===== src/rtl/set_pkg.sv =====
// Shared types and constants for the SET host driver.
// Holds the job payload layout, field widths, mode encodings and FSM states.
package set_pkg;

  localparam int unsigned COORD_W   = 4;
  localparam int unsigned CENTRAL_W = 6 * COORD_W;
  localparam int unsigned RADIUS_W  = 3 * COORD_W;
  localparam int unsigned MODE_W    = 2;
  localparam int unsigned CAND_W    = 8;
  localparam int unsigned DONE_W    = 16;

  localparam logic [MODE_W-1:0] MODE_A   = 2'b00;
  localparam logic [MODE_W-1:0] MODE_AB  = 2'b01;
  localparam logic [MODE_W-1:0] MODE_AXB = 2'b10;
  localparam logic [MODE_W-1:0] MODE_TWO = 2'b11;

  // Job payload as stored in the queue (tag is appended separately).
  typedef struct packed {
    logic [CENTRAL_W-1:0] central;
    logic [RADIUS_W-1:0]  radius;
    logic [MODE_W-1:0]    mode;
  } job_t;

  typedef enum logic [2:0] {
    ST_IDLE,
    ST_ISSUE,
    ST_WAIT_BUSY,
    ST_WAIT_VALID,
    ST_RESULT
  } state_t;

endpackage


===== src/rtl/set_job_fifo.sv =====
// Synchronous job queue with registered full/empty flags.
// Head entry is presented combinationally from the storage array.
module set_job_fifo #(
  parameter int unsigned DEPTH = 4,
  parameter int unsigned WIDTH = 8
) (
  input  logic             clk,
  input  logic             rst_n,
  input  logic             wr_en,
  input  logic [WIDTH-1:0] wr_data,
  input  logic             rd_en,
  output logic [WIDTH-1:0] rd_data,
  output logic             full,
  output logic             empty
);

  localparam int unsigned AW = $clog2(DEPTH);
  localparam int unsigned CW = AW + 1;

  logic [WIDTH-1:0] mem [DEPTH];
  logic [AW-1:0]    wr_ptr;
  logic [AW-1:0]    rd_ptr;
  logic [CW-1:0]    count;
  logic [CW-1:0]    count_nxt;
  logic             wr_ok;
  logic             rd_ok;

  // A write into a full queue is only legal when the head leaves in the same cycle.
  assign rd_ok   = rd_en && !empty;
  assign wr_ok   = wr_en && (!full || rd_ok);
  assign rd_data = mem[rd_ptr];

  always_comb begin
    count_nxt = count;
    case ({wr_ok, rd_ok})
      2'b10:   count_nxt = count + CW'(1);
      2'b01:   count_nxt = count - CW'(1);
      default: count_nxt = count;
    endcase
  end

  always_ff @(posedge clk) begin
    if (wr_ok) begin
      mem[wr_ptr] <= wr_data;
    end
  end

  always_ff @(posedge clk or negedge rst_n) begin
    if (!rst_n) begin
      wr_ptr <= '0;
      rd_ptr <= '0;
      count  <= '0;
      full   <= 1'b0;
      empty  <= 1'b1;
    end else begin
      if (wr_ok) begin
        wr_ptr <= wr_ptr + AW'(1);
      end
      if (rd_ok) begin
        rd_ptr <= rd_ptr + AW'(1);
      end
      count <= count_nxt;
      full  <= (count_nxt == CW'(DEPTH));
      empty <= (count_nxt == '0);
    end
  end

endmodule


===== src/rtl/set_host.sv =====
// Host-side driver for the SET candidate-counting engine: queues jobs, launches
// them one at a time, collects or times out the response and hands it downstream.
module set_host
  import set_pkg::*;
#(
  parameter int unsigned DEPTH   = 4,
  parameter int unsigned TAG_W   = 4,
  parameter int unsigned TIMEOUT = 1024
) (
  input  logic                 clk,
  input  logic                 rst_n,
  input  logic                 job_valid,
  output logic                 job_ready,
  input  logic [CENTRAL_W-1:0] job_central,
  input  logic [RADIUS_W-1:0]  job_radius,
  input  logic [MODE_W-1:0]    job_mode,
  input  logic [TAG_W-1:0]     job_tag,
  output logic                 set_en,
  output logic [CENTRAL_W-1:0] set_central,
  output logic [RADIUS_W-1:0]  set_radius,
  output logic [MODE_W-1:0]    set_mode,
  input  logic                 set_busy,
  input  logic                 set_valid,
  input  logic [CAND_W-1:0]    set_candidate,
  output logic                 res_valid,
  input  logic                 res_ready,
  output logic [CAND_W-1:0]    res_candidate,
  output logic [TAG_W-1:0]     res_tag,
  output logic                 res_timeout,
  output logic [DONE_W-1:0]    jobs_done
);

  localparam int unsigned JOB_W    = $bits(job_t);
  localparam int unsigned FIFO_W   = JOB_W + TAG_W;
  localparam int unsigned CNT_W    = $clog2(TIMEOUT) + 1;
  // The counter expires when its next value would reach TIMEOUT-1.
  localparam int unsigned TMO_LAST = TIMEOUT - 2;

  state_t            state;
  state_t            state_nxt;
  logic [FIFO_W-1:0] wr_data;
  logic [FIFO_W-1:0] rd_data;
  job_t              head_job;
  logic [TAG_W-1:0]  head_tag;
  logic              fifo_full;
  logic              fifo_empty;
  logic              pop;
  logic              res_load;
  logic              res_tmo;
  logic              res_done;
  logic              cnt_clr;
  logic              cnt_inc;
  logic              tmo_hit;
  logic [CNT_W-1:0]  tmo_cnt;
  logic [TAG_W-1:0]  tag_q;

  assign wr_data   = {job_central, job_radius, job_mode, job_tag};
  assign head_job  = rd_data[FIFO_W-1:TAG_W];
  assign head_tag  = rd_data[TAG_W-1:0];
  assign job_ready = !fifo_full;
  assign tmo_hit   = (tmo_cnt == CNT_W'(TMO_LAST));

  set_job_fifo #(
    .DEPTH (DEPTH),
    .WIDTH (FIFO_W)
  ) u_fifo (
    .clk     (clk),
    .rst_n   (rst_n),
    .wr_en   (job_valid && job_ready),
    .wr_data (wr_data),
    .rd_en   (pop),
    .rd_data (rd_data),
    .full    (fifo_full),
    .empty   (fifo_empty)
  );

  always_ff @(posedge clk or negedge rst_n) begin
    if (!rst_n) begin
      state <= ST_IDLE;
    end else begin
      state <= state_nxt;
    end
  end

  // Next-state and per-cycle control strobes.
  always_comb begin
    state_nxt = state;
    pop       = 1'b0;
    res_load  = 1'b0;
    res_tmo   = 1'b0;
    res_done  = 1'b0;
    cnt_clr   = 1'b0;
    cnt_inc   = 1'b0;
    case (state)
      ST_IDLE: begin
        if (!fifo_empty && !set_busy && !res_valid) begin
          pop       = 1'b1;
          state_nxt = ST_ISSUE;
        end
      end
      ST_ISSUE: begin
        cnt_clr   = 1'b1;
        state_nxt = ST_WAIT_BUSY;
      end
      ST_WAIT_BUSY: begin
        cnt_inc = 1'b1;
        if (set_valid) begin
          res_load  = 1'b1;
          state_nxt = ST_RESULT;
        end else if (tmo_hit) begin
          res_load  = 1'b1;
          res_tmo   = 1'b1;
          state_nxt = ST_RESULT;
        end else if (set_busy) begin
          state_nxt = ST_WAIT_VALID;
        end
      end
      ST_WAIT_VALID: begin
        cnt_inc = 1'b1;
        if (set_valid) begin
          res_load  = 1'b1;
          state_nxt = ST_RESULT;
        end else if (tmo_hit) begin
          res_load  = 1'b1;
          res_tmo   = 1'b1;
          state_nxt = ST_RESULT;
        end
      end
      ST_RESULT: begin
        if (res_ready) begin
          res_done  = 1'b1;
          state_nxt = ST_IDLE;
        end
      end
      default: state_nxt = ST_IDLE;
    endcase
  end

  // Launch registers: loaded on pop, strobe lasts exactly the ISSUE cycle.
  always_ff @(posedge clk or negedge rst_n) begin
    if (!rst_n) begin
      set_en      <= 1'b0;
      set_central <= '0;
      set_radius  <= '0;
      set_mode    <= '0;
      tag_q       <= '0;
    end else begin
      set_en <= pop;
      if (pop) begin
        set_central <= head_job.central;
        set_radius  <= head_job.radius;
        set_mode    <= head_job.mode;
        tag_q       <= head_tag;
      end
    end
  end

  always_ff @(posedge clk or negedge rst_n) begin
    if (!rst_n) begin
      tmo_cnt <= '0;
    end else if (cnt_clr) begin
      tmo_cnt <= '0;
    end else if (cnt_inc) begin
      tmo_cnt <= tmo_cnt + CNT_W'(1);
    end
  end

  // Result register holds steady until the downstream handshake.
  always_ff @(posedge clk or negedge rst_n) begin
    if (!rst_n) begin
      res_valid     <= 1'b0;
      res_candidate <= '0;
      res_tag       <= '0;
      res_timeout   <= 1'b0;
      jobs_done     <= '0;
    end else if (res_load) begin
      res_valid     <= 1'b1;
      res_candidate <= res_tmo ? '0 : set_candidate;
      res_tag       <= tag_q;
      res_timeout   <= res_tmo;
    end else if (res_done) begin
      res_valid <= 1'b0;
      jobs_done <= jobs_done + DONE_W'(1);
    end
  end

endmodule

===== config.mk =====
export PLATFORM = asap7
export DESIGN_NAME = set_host
export DESIGN_NICKNAME = d
export VERILOG_FILES = /design/src/rtl/set_pkg.sv /design/src/rtl/set_job_fifo.sv /design/src/rtl/set_host.sv
export SDC_FILE = /design/constraint.sdc
export NUM_CORES = 1
export LEC_CHECK = 0
export BUFFER_PORTS_ARGS = -buffer_cell BUFx3_ASAP7_75t_R
export CAP_MARGIN = 40
export CORE_MARGIN = 1.2
export CORE_UTILIZATION = 55
export CORNER = TC
export CTS_CLUSTER_SIZE = 28
export DETAILED_ROUTE_END_ITERATION = 16
export PLACE_DENSITY_LB_ADDON = 0.05
export RECOVER_POWER = 100
export SLEW_MARGIN = 20
export SYNTH_ARGS = -nofsm -noshare
export SYNTH_HDL_FRONTEND = slang
export SYNTH_SLANG_ARGS = --single-unit

===== constraint.sdc =====
# times in ps, capacitances in fF
create_clock -name clk -period 617 [get_ports clk]
set_clock_uncertainty 20 [all_clocks]
set_input_delay 123.4 -clock clk [delete_from_list [all_inputs] [get_ports clk]]
set_output_delay 123.4 -clock clk [all_outputs]
set_load 3 [all_outputs]

After elaboration in Yosys (flattened, before gate mapping) --
Memories as Yosys holds them, arrays and structs flattened. A register that Yosys moved wholly into a read port is not among the register bits. Cells that the tools add are included.
Storage, ports and cells: flip-flop bits (word level) 54, RAM bits 168, bits of input ports 56, output and inout port bits 70, word-level logic and storage cells 78, memories 1
Cells by class: $add $sub $neg 6, eq/ne operators 12, mux-type cells 27, bitwise operators 1, reductions and logical operators 18
Memory list:
- u_fifo.mem | words 4, width 42, rd ports 1, clocked after Yosys merged registers in 1, write ports 1, line set_job_fifo.sv:20 | logic [WIDTH-1:0] mem [DEPTH];
Operator list (number):
- 2-to-1 mux 11 bit | 2
- 2-to-1 mux 3 bit | 7
- adder 16 x 1 -> 16 bit (second input constant) | 1
- 2-to-1 mux 1 bit | 15
- case mux 3 bit (5 select lines) | 1
- adder 11 x 1 -> 11 bit (second input constant) | 1
- == test 11 x 10 -> 1 bit (second input constant) | 1
- 2-to-1 mux 8 bit | 1
- == test 3 x 2 -> 1 bit (second input constant) | 2
- == test 3 bit (second input constant) | 2
- logical NOT 3 bit | 2
- case mux 3 bit (2 select lines) | 1
- logical AND 1 bit | 5
- logical NOT 1 bit | 5
- adder 2 x 1 -> 2 bit (second input constant) | 2
- inequality test 2 bit (second input constant) | 2
- inequality test 4 bit (second input constant) | 1
- AND reduction 4 bit | 1
- nonzero test 2 bit | 2
- adder 3 x 1 -> 3 bit (second input constant) | 1
- == test 3 x 1 -> 1 bit (second input constant) | 1
- inequality test 3 bit (second input constant) | 1
- subtractor 3 x 1 -> 3 bit (second input constant) | 1
- == test 2 x 1 -> 1 bit (second input constant) | 1
- other kinds (5) | 5

Longest topological paths before layout --
Gate-level depths: netlist of the first run.
word-level depth 11, mapped depth 7

By module --
A second synthesis of the first run with hierarchy kept.
Second synthesis, totals: cells, all modules 1315, area, all modules 175.499 um^2
By module, submodules not included:
- set_job_fifo | times used 1, cells each 913, area each 116.101 um^2, sequential area each 52.401 um^2
- set_host | times used 1, cells each 402, area each 59.399 um^2, sequential area each 32.980 um^2

Worst setup path after synthesis of the first run --
Ideal clock, no wire load.
kind in2reg, from in res_ready, to reg jobs_done[15], setup time 27.8 ps, arrival time 291.8 ps, data required time 569.2 ps, path slack 277.4 ps, cell stages on the path 6, cells stage by stage INVx1 OR5x1 BUFx3 OR5x1 NOR2x1 XNOR2x1
On the way: cells in the longest elaborated chain, start to end 3
Ends and longest elaborated chain:
- start, declared | line set_host.sv:26 | input logic res_ready,
- 2-to-1 mux 1 bit | line set_host.sv:130 | if (res_ready) begin
- 2-to-1 mux 1 bit | line set_host.sv:94 | case (state)
- AND reduction 2 bit (no source line)
- end signal, assigned | line set_host.sv:183 | jobs_done <= jobs_done + DONE_W'(1);
- end, declared | line set_host.sv:30 | output logic [DONE_W-1:0] jobs_done
No other way between the ends. A chain may end at the register's enable or synchronous reset.

Worst setup path in the final report of the first run --
from reg state[1], to reg u_fifo.rd_ptr[1]
On the way: cells in the longest elaborated chain, start to end 3
Ends and longest elaborated chain:
- start, declared | line set_host.sv:39 | state_t state;
- start signal, assigned | line set_host.sv:81 | state <= state_nxt;
- logical NOT 3 bit | line set_host.sv:94
- 2-to-1 mux 1 bit | line set_host.sv:94
- logical AND 1 bit | line set_job_fifo.sv:29 | assign rd_ok = rd_en && !empty;
- end signal, assigned | line set_job_fifo.sv:60 | rd_ptr <= rd_ptr + AW'(1);
- end, declared | line set_job_fifo.sv:22 | logic [AW-1:0] rd_ptr;
No other way between the ends.

==> implementation parameters, run 1 <==
Parameter                              Value

Outcome
  Result of the run ... finished clean

Finish
  Register Area ... 85.4 sq um
  Diode insertion count for antenna repair ... 0
  Net count of the finished layout ... between 1000 and 1500
  Share of cells above drive strength 1 ... a little under a quarter
  Area added between synthesis and finish ... 13.2%
  Filler Cells Inserted ... around 1600
  Number of cells in the finished layout apart from fillers ... ~1600
  Area of the multi-input gates ... 71.3 sq um

Power
  Seq pwr share ... 48.9%
  Cell internal power dissipation ... approximately 1.3 mW
  Power per unit of standard cell area ... about 9600 nW/um^2
  Standby leakage power ... about 150 nW
  Fraction of power consumed by the clock network ... 23.1%
  Switching component of the power ... ~0.54 mW
  Switching portion of total power ... roughly 30%
  Relative contribution of combinational cells to total power ... about 28%
  Worst vdd rail ir drop ... a little over 3 mV

Clocking
  CTS sink cnt ... approximately 260
  Hold Buf Count CTS ... 0
  CTS H-Tree Depth ... 1
  Clock transition at the register clock pins on the worst setup and hold paths after CTS ... 15 ps
  Clock tree from TritonCTS ... built
  Postcts setup bufs ... 0
  Number of CTS-inserted buffers ... 31
  Clock Root Buffer ... BUFx4_ASAP7_75t_R
  Clock latency at the later pin of the worst-skew pair ... 102 ps
  Bufs on Longest Clock Path ... 3
  Number of gates given a new drive strength after cts ... 0

Placement
  Placed wire-length estimate ... roughly 1.9 mm
  PortBufs ... approximately 130
  Final GP Congestion ... between 0.5 and 0.6
  Count of placed standard cells including taps ... about 1500

STA
  Setup repair after global routing missed its margin ... false
  Final worst path period need ... between 400 and 500 ps
  Final hold vios ... 0
  Setup TNS ... 0 ps
  Total of endpoints with negative setup slack in the final report ... 0
  Hold slack final ... approximately 17 ps
  Final critical-path share of the clock period ... about four fifths
  Measured slew at the worst slew-check pin ... ~240 ps
  Relative slew slack ... 24.2%
  Fmax ... approximately 2100 MHz
  Final slew viol count ... 0

Worst setup path
  WP data arrival ... around 540 ps
  Worst setup path category ... reg2reg
  Crit. End Element ... flop
  CP Data Required Time ... about 680 ps
  Max FO, Critical Path ... 47
  CP Launch Type ... flop

Logic synthesis
  Yosys warning count ... 1
  Syn_area_per_cell ... 0.139 sq um
  Part of the Yosys area used for sequential elements ... approximately half
  Gate count after technology mapping ... about 1200
  Top cells by area, synth ... DFFHQNx1_ASAP7_75t_R (29%), DFFASRHQNx1_ASAP7_75t_R (22%), AO21x1_ASAP7_75t_R (10%), NOR2x1_ASAP7_75t_R (9.4%), NAND2x1_ASAP7_75t_R (3.9%)
  Most frequent cells after synthesis ... AO21x1_ASAP7_75t_R (195), NOR2x1_ASAP7_75t_R (181), DFFHQNx1_ASAP7_75t_R (168)
  Yosys cell types ... 32
  Share of flip-flops with an asynchronous set or reset ... a little over a third
  Most used standard cell by instance count after synthesis ... AO21x1_ASAP7_75t_R
  Most used flip-flop cell after synthesis ... DFFHQNx1_ASAP7_75t_R
  #FFs+latches synth ... between 200 and 300
  Cell taking the most area after synthesis ... DFFHQNx1_ASAP7_75t_R
  Portion of synthesized cell area occupied by the leading cell type ... ~29%
  Cell Area, Synth ... 168 sq um

Global routing
  Wire length of the first global-routing pass ... around 5 mm
  Global-route total usage across every layer ... a little under a tenth
  Vias in the first global route ... 10000
  Pin count of the biggest net entering global routing ... 103
  Overflow left after global routing ... 0

Route
  Aggregate routed wire length ... about 3 mm
  DR WL M3 ... between 1 and 1.5 mm
  Vias per std cell ... a little under 7
  Number of search-and-repair iterations in the first detailed-routing pass ... 4
  Average wire length per cell after detail routing ... between 1.5 and 2 microns
  Total M4 wirelength after detailed routing ... between 200 and 300 microns
  Total number of vias ... 10800
  Routed length on M2 ... about 1.2 mm
  Post-DRT Antenna Nets ... 0
  Top sig layer ... M5
  Initial detailed-routing violation count ... between 300 and 400
  DR DRC count ... 0

Floorplanning
  Number of top-level design ports ... 126
  Initial core utilization ... 55.9%
  Core area ... between 300 and 400 sq um
  Std-Cell Rows ... 64
  Die extent in x ... between 15 and 20 microns
  Die extent in y ... just under 20 microns
  Die ar. ... between 300 and 400 sq um

Job
  Max-capacitance violation count ... 0

Worst hold path
  Hold/Removal Path Class ... in2async
## layer usage
layer	vias to the layer above	track usage, %
M1	4293	-
M2	5874	23.0
M3	496	18.5
M4	120	2.19
M5	0	2.57
M6	0	0
M7	-	0
## registers in the layout, indices dropped and copies added, names as in the netlist, 2 cells and up
name / cells
set_radius: 12
res_candidate: 8
jobs_done: 16
tag_q: 4
set_mode: 2
tmo_cnt: 11
set_central: 24
u_fifo.mem: 168
state: 3
u_fifo.wr_ptr: 2
res_tag: 4
u_fifo.count: 3
u_fifo.rd_ptr: 2
## metrics by stage
stage | area [sq um] | util (%) | setup WS, ps | power, mW
after floorplan | 173 | - | 277 | 1.37
after global placement | 183 | 60.7 | 189 | 1.42
after detailed placement | 184 | 60.9 | 187 | 1.43
after CTS | 192 | 63.7 | 186 | 1.85
after global routing | 191 | 63.2 | 120 | 1.90
final | 191 | 63.2 | 135 | 1.84
## worst paths after layout
check / start / end / slack, ps / cells after the start
setup reg to reg: state[1] / u_fifo.rd_ptr[1] / 135 / 5
setup / recovery: state[1] / u_fifo.rd_ptr[1] / 135 / 5
hold reg to reg: set_central[0] / set_central[0] / 37 / 1
hold / removal: rst_n / set_central[1] / 17 / 1
max in group asynchronous: rst_n / u_fifo.empty / 384 / 2
min in group clk: set_candidate[4] / res_candidate[4] / 23 / 2
## power groups by stage
stage	Clock, mW	Sequential, mW	Combinational, mW
finish	0.425	0.899	0.514
CTS	0.430	0.900	0.516
detailed placement	0	0.913	0.514
floorplan	0	0.903	0.471
global placement	0	0.913	0.508
global route	0.448	0.910	0.544
## final cells by class
cell class / instances / area share, %
Clock inverter: 1 / 0.0382
Clock buffer: 57 / 4.37
Tie cell: 96 / 2.20
Sequential cell: 264 / 44.8
Tap cell: 128 / 1.96
Timing Repair Buffer: 144 / 6.13
Inverter: 135 / 3.11
Multi-Input combinational cell: 734 / 37.4
## worst max-delay path, cell delays in order, from the launching register on
cell	delay (ps)
DFFASRHQNx1_ASAP7_75t_R	99
NAND3x1_ASAP7_75t_R	47
OR4x1_ASAP7_75t_R	28
BUFx2_ASAP7_75t_R	97
NOR2x2_ASAP7_75t_R	102
XNOR2x2_ASAP7_75t_R	49
## layout by cell type, fill, tap and decap left out, types with 2 or more instances in the layout
master	instances
OR4x1_ASAP7_75t_R	8
XOR2x2_ASAP7_75t_R	3
OAI21x1_ASAP7_75t_R	3
OAI22x1_ASAP7_75t_R	2
DFFASRHQNx1_ASAP7_75t_R	96
OA21x2_ASAP7_75t_R	9
AO32x1_ASAP7_75t_R	8
BUFx8_ASAP7_75t_R	32
BUFx4f_ASAP7_75t_R	7
NAND2x1_ASAP7_75t_R	76
BUFx10_ASAP7_75t_R	4
TIEHIx1_ASAP7_75t_R	96
DFFHQNx1_ASAP7_75t_R	168
BUFx4_ASAP7_75t_R	3
AO21x1_ASAP7_75t_R	195
AO221x1_ASAP7_75t_R	26
OR5x1_ASAP7_75t_R	3
BUFx6f_ASAP7_75t_R	2
INVx1_ASAP7_75t_R	134
AOI21x1_ASAP7_75t_R	45
BUFx3_ASAP7_75t_R	55
AND3x1_ASAP7_75t_R	11
AO22x1_ASAP7_75t_R	2
INVx3_ASAP7_75t_R	2
AND4x1_ASAP7_75t_R	30
AND5x1_ASAP7_75t_R	2
NOR2x1_ASAP7_75t_R	181
OR2x2_ASAP7_75t_R	9
OA211x2_ASAP7_75t_R	37
AND2x2_ASAP7_75t_R	47
OR3x1_ASAP7_75t_R	16
BUFx2_ASAP7_75t_R	97
XNOR2x2_ASAP7_75t_R	16
## kinds of logic (layout without fill, tap and decap cells)
logic type | count (synthesis) | after routing | synth area share [%]
flip-flops | 264 | 264 | 50.7
AO/OA/AOI/OAI | 328 | 328 | 19.8
XOR/XNOR | 20 | 20 | 1.91
AND/OR/NAND/NOR | 386 | 386 | 20.6
buffers and inverters | 214 | 337 | 6.95
other | 1 | 96 | 0.0260
No activity file was read; power rests on OpenSTA's default activity.
==> run 2: changes to the inputs <==
Settings changed: CORE_UTILIZATION 55 to 54.
Clock period 617 ps to 435 ps, I/O delays scaled along.
==> run 2 against run 1 <==
Against the previous run: highest routed layer unchanged; count of clock-buffer cells in the layout is 3 higher; register-to-register slack lost 73 ps; clock power up 42%; combinational power grew 44%.
==> implementation parameters, run 2 (synthesis gave the netlist of run 1 again) <==
Parameter                              Value

Worst hold path
  Hold/Removal Path Class ... in2reg
  Worst hold path cell count ... 2

Route
  Average wire length per cell after detail routing ... 1.98 microns (+0.40%)
  Number of search-and-repair iterations in the first detailed-routing pass ... 4 (unchanged)
  Initial detailed-routing violation count ... 259 (-19%)
  Total number of vias ... 11100 (+3.0%)
  Post-DRT Antenna Nets ... 0 (unchanged)
  DR DRC count ... 0 (unchanged)
  Vias per std cell ... 6.86 (-0.80%)
  Aggregate routed wire length ... 3.20 mm (+4.2%)

Clocking
  Number of CTS-inserted buffers ... 34 (+9.7%)
  Clock transition at the register clock pins on the worst setup and hold paths after CTS ... 15 ps (about the same)
  Bufs on Longest Clock Path ... 3 (unchanged)
  Clock tree from TritonCTS ... built
  Clock latency at the later pin of the worst-skew pair ... 92 ps (-11 ps)
  Postcts setup bufs ... 0 (unchanged)
  Clock Root Buffer ... BUFx4_ASAP7_75t_R
  CTS sink cnt ... 264 (unchanged)
  CTS H-Tree Depth ... 2 (+1)

Finish
  Most common library cell in the layout ignoring fill and taps ... AO21x1_ASAP7_75t_R
  Register Area ... 85.4 sq um (unchanged)
  Share of cells above drive strength 1 ... 25.8% (+3.0 points)
  Area added between synthesis and finish ... 15.5%
  Reg with most FFs ... u_fifo.mem
  Net count of the finished layout ... 1521 (+4.0%)
  Flip-flop count of the largest register, all copies and words added ... 168 (unchanged)
  Number of cells in the finished layout apart from fillers ... 1618 (+3.8%)
  Diode insertion count for antenna repair ... 0 (unchanged)
  Largest registers ... u_fifo.mem: 168 flops, set_central: 24 flops, jobs_done: 16 flops
  Leading cell types in the layout, fill and taps excluded ... AO21x1_ASAP7_75t_R (195), NOR2x1_ASAP7_75t_R (182), DFFHQNx1_ASAP7_75t_R (168), BUFx2_ASAP7_75t_R (155), INVx1_ASAP7_75t_R (134)
  Area of the multi-input gates ... 71.2 sq um (about the same)
  Filler Cells Inserted ... 1688 (+2.9%)

Global routing
  Global-route total usage across every layer ... 9.55% (+0.12 points)
  Vias in the first global route ... 10400 (+3.9%)
  Pin count of the biggest net entering global routing ... 103 (unchanged)
  Wire length of the first global-routing pass ... 5.13 mm (+3.8%)
  Overflow left after global routing ... 0 (unchanged)

Worst setup path
  Crit. End Element ... flop
  CP Data Required Time ... 484 ps (-194 ps)
  Max FO, Critical Path ... 26 (-45%)
  CP Launch Type ... flop
  R2R cell count ... 4 (-1)
  WP data arrival ... 422 ps (-120 ps)
  Worst setup path category ... reg2reg

Power
  Seq pwr share ... 48.7% (-0.2 points)
  Cell internal power dissipation ... 1.84 mW (+42%)
  Switching component of the power ... 0.774 mW (+43%)
  Worst vdd rail ir drop ... 4.72 mV (+54%)
  Relative contribution of combinational cells to total power ... 28.3% (+0.3 points)
  Fraction of power consumed by the clock network ... 23.0% (about the same)
  Standby leakage power ... 150 nW (+2.4%)
  Switching portion of total power ... 29.6% (+0.047 points)
  Power per unit of standard cell area ... 13400 nW/um^2 (+39%)

Job
  Max-capacitance violation count ... 0 (unchanged)

Floorplanning
  Number of top-level design ports ... 126 (unchanged)
  Std-Cell Rows ... 64 (unchanged)
  Die extent in y ... 20.1 microns (+0.81%)
  Die extent in x ... 20.1 microns (+0.81%)
  Initial core utilization ... 55.4% (-0.51 points)
  Die ar. ... 402 sq um (+1.6%)
  Core area ... 304 sq um (+0.93%)

STA
  Final hold vios ... 0 (unchanged)
  Setup repair after global routing missed its margin ... false
  Fmax ... 2680 MHz (+29%)
  Final critical-path share of the clock period ... 85.7% (+7.7 points)
  Relative slew slack ... 17.8% (-6.4 points)
  Final slew viol count ... 0 (unchanged)
  Hold slack final ... 7.28 ps (-10.1 ps)
  Measured slew at the worst slew-check pin ... 263 ps (+20.5 ps)
  Setup TNS ... 0 ps (unchanged)
  Final worst path period need ... 373 ps (-109 ps)
  Total of endpoints with negative setup slack in the final report ... 0 (unchanged)

Placement
  Count of placed standard cells including taps ... 1503 (+0.33%)
  Placed wire-length estimate ... 1.98 mm (+2.7%)
  Final GP Congestion ... 0.540 (+1.6%)
  PortBufs ... 125 (unchanged)

Outcome
  Result of the run ... finished clean
## run 2: cell count changes in the layout (fill, tap and decap cells not counted)
| cell | before | now |
|---|---|---|
| BUFx2_ASAP7_75t_R | 97 | 155 |
| BUFx10_ASAP7_75t_R | 4 | 1 |
| BUFx4_ASAP7_75t_R | 3 | 6 |
| BUFx4f_ASAP7_75t_R | 7 | 5 |
| BUFx6f_ASAP7_75t_R | 2 | 4 |
| BUFx8_ASAP7_75t_R | 32 | 34 |
| BUFx16f_ASAP7_75t_R | 1 | 0 |
| NOR2x1_ASAP7_75t_R | 181 | 182 |
| NOR2x2_ASAP7_75t_R | 1 | 0 |
## run 2: critical path: stages, from the launching register on
cell and delay (ps):
DFFASRHQNx1_ASAP7_75t_R 83, NAND3x1_ASAP7_75t_R 23, OR4x1_ASAP7_75t_R 54, NOR2x1_ASAP7_75t_R 108, AO221x1_ASAP7_75t_R 57
## run 2: what timing repair did
| item | CTS | global route |
|---|---|---|
| hold endpoints to repair | 176 | 26 |
| gates resized for setup | 0 | 0 |
| hold buffers | 50 | 3 |
## run 2: final timing paths
kind                                from          endpoint  slack [ps]
setup / recovery                state[0]   set_central[23]          62
hold / removal                 set_valid  res_candidate[2]           7
setup reg to reg                state[0]   set_central[23]          62
hold reg to reg            set_radius[4]     set_radius[4]          38
max in group asynchronous          rst_n  u_fifo.wr_ptr[1]         180
min in group asynchronous          rst_n  res_candidate[1]          13
## run 2: per-layer routing
| metal | GRT usage (%) | part of all wire (%) | vias up | wire length (microns) |
|---|---|---|---|---|
| M1 | - | - | 4412 | - |
| M2 | 22.7 | 41 | 6070 | 1310 |
| M3 | 19.3 | 48 | 505 | 1530 |
| M7 | 0 | 0 | - | 0 |
| M4 | 2.02 | 7.2 | 115 | 229 |
| M6 | 0 | 0 | 0 | 0 |
| M5 | 2.63 | 3.9 | 0 | 124 |
## run 2: power by group through the flow
stage / Clock, mW / Sequential, mW / Combinational, mW
floorplan: 0 / 1.28 / 0.668
global placement: 0 / 1.29 / 0.721
detailed placement: 0 / 1.29 / 0.728
CTS: 0.608 / 1.28 / 0.739
global route: 0.633 / 1.29 / 0.783
finish: 0.602 / 1.28 / 0.740
## run 2: area by class of cell
cell class	instances	area share (%)
flip-flops and latches	264	43.9
clock buffers	60	4.30
repair buffers	200	8.05
inverters	135	3.05
well taps	128	1.92
tie cells	96	2.16
multi-input cells	734	36.6
clock inverters	1	0.0375
## run 2: stage by stage
step | worst slack (ps) | utilization, % | power (mW) | area [sq um]
floorplan | 110 | - | 1.95 | 173
global placement | 81.5 | 60.4 | 2.02 | 184
detailed placement | 76.8 | 60.4 | 2.02 | 184
CTS | 76.0 | 64.3 | 2.62 | 196
global route | 53.0 | 64.0 | 2.71 | 195
finish | 62.1 | 64.0 | 2.62 | 195
==> run 3: changes to the inputs <==
Settings changed: CELL_PAD_IN_SITES_DETAIL_PLACEMENT set to 2, CELL_PAD_IN_SITES_GLOBAL_PLACEMENT set to 2, CORE_UTILIZATION 54 to 36.
==> run 3 against run 2 <==
Against the previous run: clock power is 5.3% lower; fmax is 0.18% lower; sequential power is essentially flat; core utilization shrank 22 points; die area increased by 43%; routed wire length grew 16%; register-to-register slack is essentially flat; worst setup slack worse by 0.66 ps; first-iteration DRC count shrank 23%; hold slack got worse by 2.6 ps; sequential share of layout area grew 0.77 points; non-clock buffer count down 39; largest cell class unchanged; highest routed layer unchanged.
==> implementation parameters, run 3 (synthesis gave the netlist of run 1 again) <==
Parameter                              Value

Outcome
  Result of the run ... finished clean

Floorplanning
  Number of top-level design ports ... 126 (unchanged)
  Die extent in y ... 24.0 microns (+20%)
  Core area ... 460 sq um (+51%)
  Die ar. ... 577 sq um (+43%)
  Std-Cell Rows ... 79 (+23%)
  Initial core utilization ... 36.6% (-19 points)
  Die extent in x ... 24.0 microns (+20%)

Worst setup path
  Reg-to-reg slack, setup ... 61 ps (about the same)
  Worst setup path category ... reg2reg
  Crit. End Element ... flop
  Max FO, Critical Path ... 47 (+81%)
  R2R cell count ... 5 (+1)
  CP Launch Type ... flop
  Worst-path cell chain ... NAND3x1, OR4x1, BUFx6f, NOR2x2, AO221x1
  CP startpoint ... state[0]
  Worst R2R End ... set_radius[10]
  Crit path max-delay cell type ... DFFASRHQNx1_ASAP7_75t_R
  Stage delay of the slowest cell on the critical path ... 85 ps (-23 ps)
  CP Data Required Time ... 478 ps (-7 ps)
  Worst reg2reg startpoint ... state[0]
  WP data arrival ... 416 ps (-6 ps)

Route
  Aggregate routed wire length ... 3.71 mm (+16%)
  Total M4 wirelength after detailed routing ... 158 microns (-31%)
  Vias per std cell ... 6.88 (+0.24%)
  Total number of vias ... 10800 (-2.3%)
  Post-DRT Antenna Nets ... 0 (unchanged)
  Routed length on M2 ... 1.63 mm (+24%)
  DR DRC count ... 0 (unchanged)
  Number of search-and-repair iterations in the first detailed-routing pass ... 3 (-1)
  DR WL M3 ... 1.79 mm (+17%)
  Average wire length per cell after detail routing ... 2.35 microns (+19%)
  Initial detailed-routing violation count ... 200 (-23%)

Clocking
  Clock transition at the register clock pins on the worst setup and hold paths after CTS ... 17 ps (+2 ps)
  Bufs on Longest Clock Path ... 3 (unchanged)
  Number of CTS-inserted buffers ... 17 (-50%)
  CTS sink cnt ... 264 (unchanged)
  Clock latency at the later pin of the worst-skew pair ... 86 ps (-6 ps)
  Clock tree from TritonCTS ... built
  Number of gates given a new drive strength after cts ... 0 (unchanged)
  CTS H-Tree Depth ... 1 (-1)
  Postcts setup bufs ... 0 (unchanged)
  Hold Buf Count CTS ... 11 (-78%)
  Clock Root Buffer ... BUFx8_ASAP7_75t_R

STA
  Final hold vios ... 0 (unchanged)
  Final slew viol count ... 0 (unchanged)
  Measured slew at the worst slew-check pin ... 293 ps (+29.6 ps)
  Final worst path period need ... 374 ps (+0.659 ps)
  Setup TNS ... 0 ps (unchanged)
  Setup repair after global routing missed its margin ... false
  Total of endpoints with negative setup slack in the final report ... 0 (unchanged)
  Relative slew slack ... 8.56% (-9.3 points)
  Final critical-path share of the clock period ... 85.9% (+0.15 points)
  Fmax ... 2680 MHz (-0.18%)
  Hold slack final ... 4.71 ps (-2.57 ps)

Power
  Relative contribution of combinational cells to total power ... 28.6% (+0.3 points)
  Power per unit of standard cell area ... 13500 nW/um^2 (+0.47%)
  Worst vdd rail ir drop ... 4.75 mV (+0.64%)
  Fraction of power consumed by the clock network ... 22.1% (-0.9 points)
  Seq pwr share ... 49.3% (+0.6 points)
  Post-layout power ... 2.58 mW (-1.3%)
  Switching component of the power ... 0.783 mW (+1.2%)
  Switching portion of total power ... 30.3% (+0.74 points)
  Cell internal power dissipation ... 1.80 mW (-2.3%)
  Standby leakage power ... 148 nW (-1.8%)

Global routing
  Global-route total usage across every layer ... 7.63% (-1.9 points)
  Pin count of the biggest net entering global routing ... 103 (unchanged)
  Overflow left after global routing ... 0 (unchanged)
  Wire length of the first global-routing pass ... 5.79 mm (+13%)
  Vias in the first global route ... 10800 (+4.1%)

Finish
  Flip-flop count of the largest register, all copies and words added ... 168 (unchanged)
  Net count of the finished layout ... 1465 (-3.7%)
  Largest registers ... u_fifo.mem: 168 flops, set_central: 24 flops, jobs_done: 16 flops
  Most common library cell in the layout ignoring fill and taps ... AO21x1_ASAP7_75t_R
  Share of cells above drive strength 1 ... 22.2% (-3.6 points)
  Diode insertion count for antenna repair ... 0 (unchanged)
  Reg with most FFs ... u_fifo.mem
  Filler Cells Inserted ... 2739 (+62%)
  Leading cell types in the layout, fill and taps excluded ... AO21x1_ASAP7_75t_R (195), NOR2x1_ASAP7_75t_R (181), DFFHQNx1_ASAP7_75t_R (168), INVx1_ASAP7_75t_R (133), BUFx2_ASAP7_75t_R (100)
  Area added between synthesis and finish ... 13.5%

Worst hold path
  Worst min-delay path startpoint ... job_central[17]
  Endpoint, Worst Hold ... u_fifo.mem[3][35]
  Hold/Removal Path Class ... in2reg
  Worst hold path cell count ... 2 (unchanged)

Placement
  Placed wire-length estimate ... 2.35 mm (+19%)
  PortBufs ... 125 (unchanged)
  Final GP Congestion ... 0.532 (-1.6%)

Job
  Max-capacitance violation count ... 0 (unchanged)
## run 3: cell count changes in the layout (fill, tap and decap cells not counted), moves of 2 or more
cell,delta
BUFx4_ASAP7_75t_R,-6
BUFx3_ASAP7_75t_R,+2
BUFx8_ASAP7_75t_R,-30
BUFx2_ASAP7_75t_R,-55
BUFx16f_ASAP7_75t_R,+14
## run 3: critical path, delay by kind of cell (launching register included)
kind | cells | cell delay (ps)
AO/OA/AOI/OAI | 1 | 46
buffers and inverters | 1 | 42
flip-flops | 1 | 85
AND/OR/NAND/NOR | 3 | 144
## run 3: metal layers
| layer | share of wire, % | track usage (%) |
|---|---|---|
| M2 | 44 | 18.0 |
| M3 | 48 | 15.8 |
| M4 | 4.3 | 1.34 |
| M5 | 3.5 | 2.05 |
| M6 | 0 | 0 |
| M7 | 0 | 0 |
## run 3: how the worst max path moves through the flow
| stage | slack, ps | cells after the start | to |
|---|---|---|---|
| detailed placement | 63 | 5 | set_central[23] |
| global route | 47 | 5 | u_fifo.mem[1][35] |
| CTS | 59 | 5 | set_central[4] |
| global placement | 65 | 5 | set_central[19] |
| finish | 61 | 5 | set_radius[10] |
| floorplan | 110 | 6 | jobs_done[15] |
## run 3: per-stage QoR
stage | utilization, % | area [sq um] | worst slack (ps) | std cells
2_1_floorplan | - | 173 | 110 | 1308
3_3_place_gp | 40.2 | 185 | 65.3 | 1530
3_5_place_dp | 40.2 | 185 | 62.8 | 1530
4_1_cts | 41.8 | 192 | 59.2 | 1570
5_1_grt | 41.6 | 191 | 47.4 | 1577
6_report | 41.6 | 191 | 61.5 | 1577
## run 3: final cells by class
cell class	count	area (sq um)	share of cell area, %
Clock buffer	26	6.44	3.37
Clock inverter	3	0.292	0.152
Inverter	135	5.95	3.11
Multi-Input combinational cell	734	71.3	37.3
Sequential cell	264	85.4	44.7
Tap cell	158	4.61	2.41
Tie cell	96	4.20	2.20
Timing Repair Buffer	161	13.1	6.83
## run 3: power by group through the flow
| stage | Combinational, mW | Clock (mW) | Sequential [mW] |
|---|---|---|---|
| finish | 0.740 | 0.570 | 1.27 |
| global route | 0.791 | 0.602 | 1.29 |
| CTS | 0.746 | 0.582 | 1.28 |
| detailed placement | 0.740 | 0 | 1.30 |
| global placement | 0.731 | 0 | 1.30 |
| floorplan | 0.668 | 0 | 1.28 |
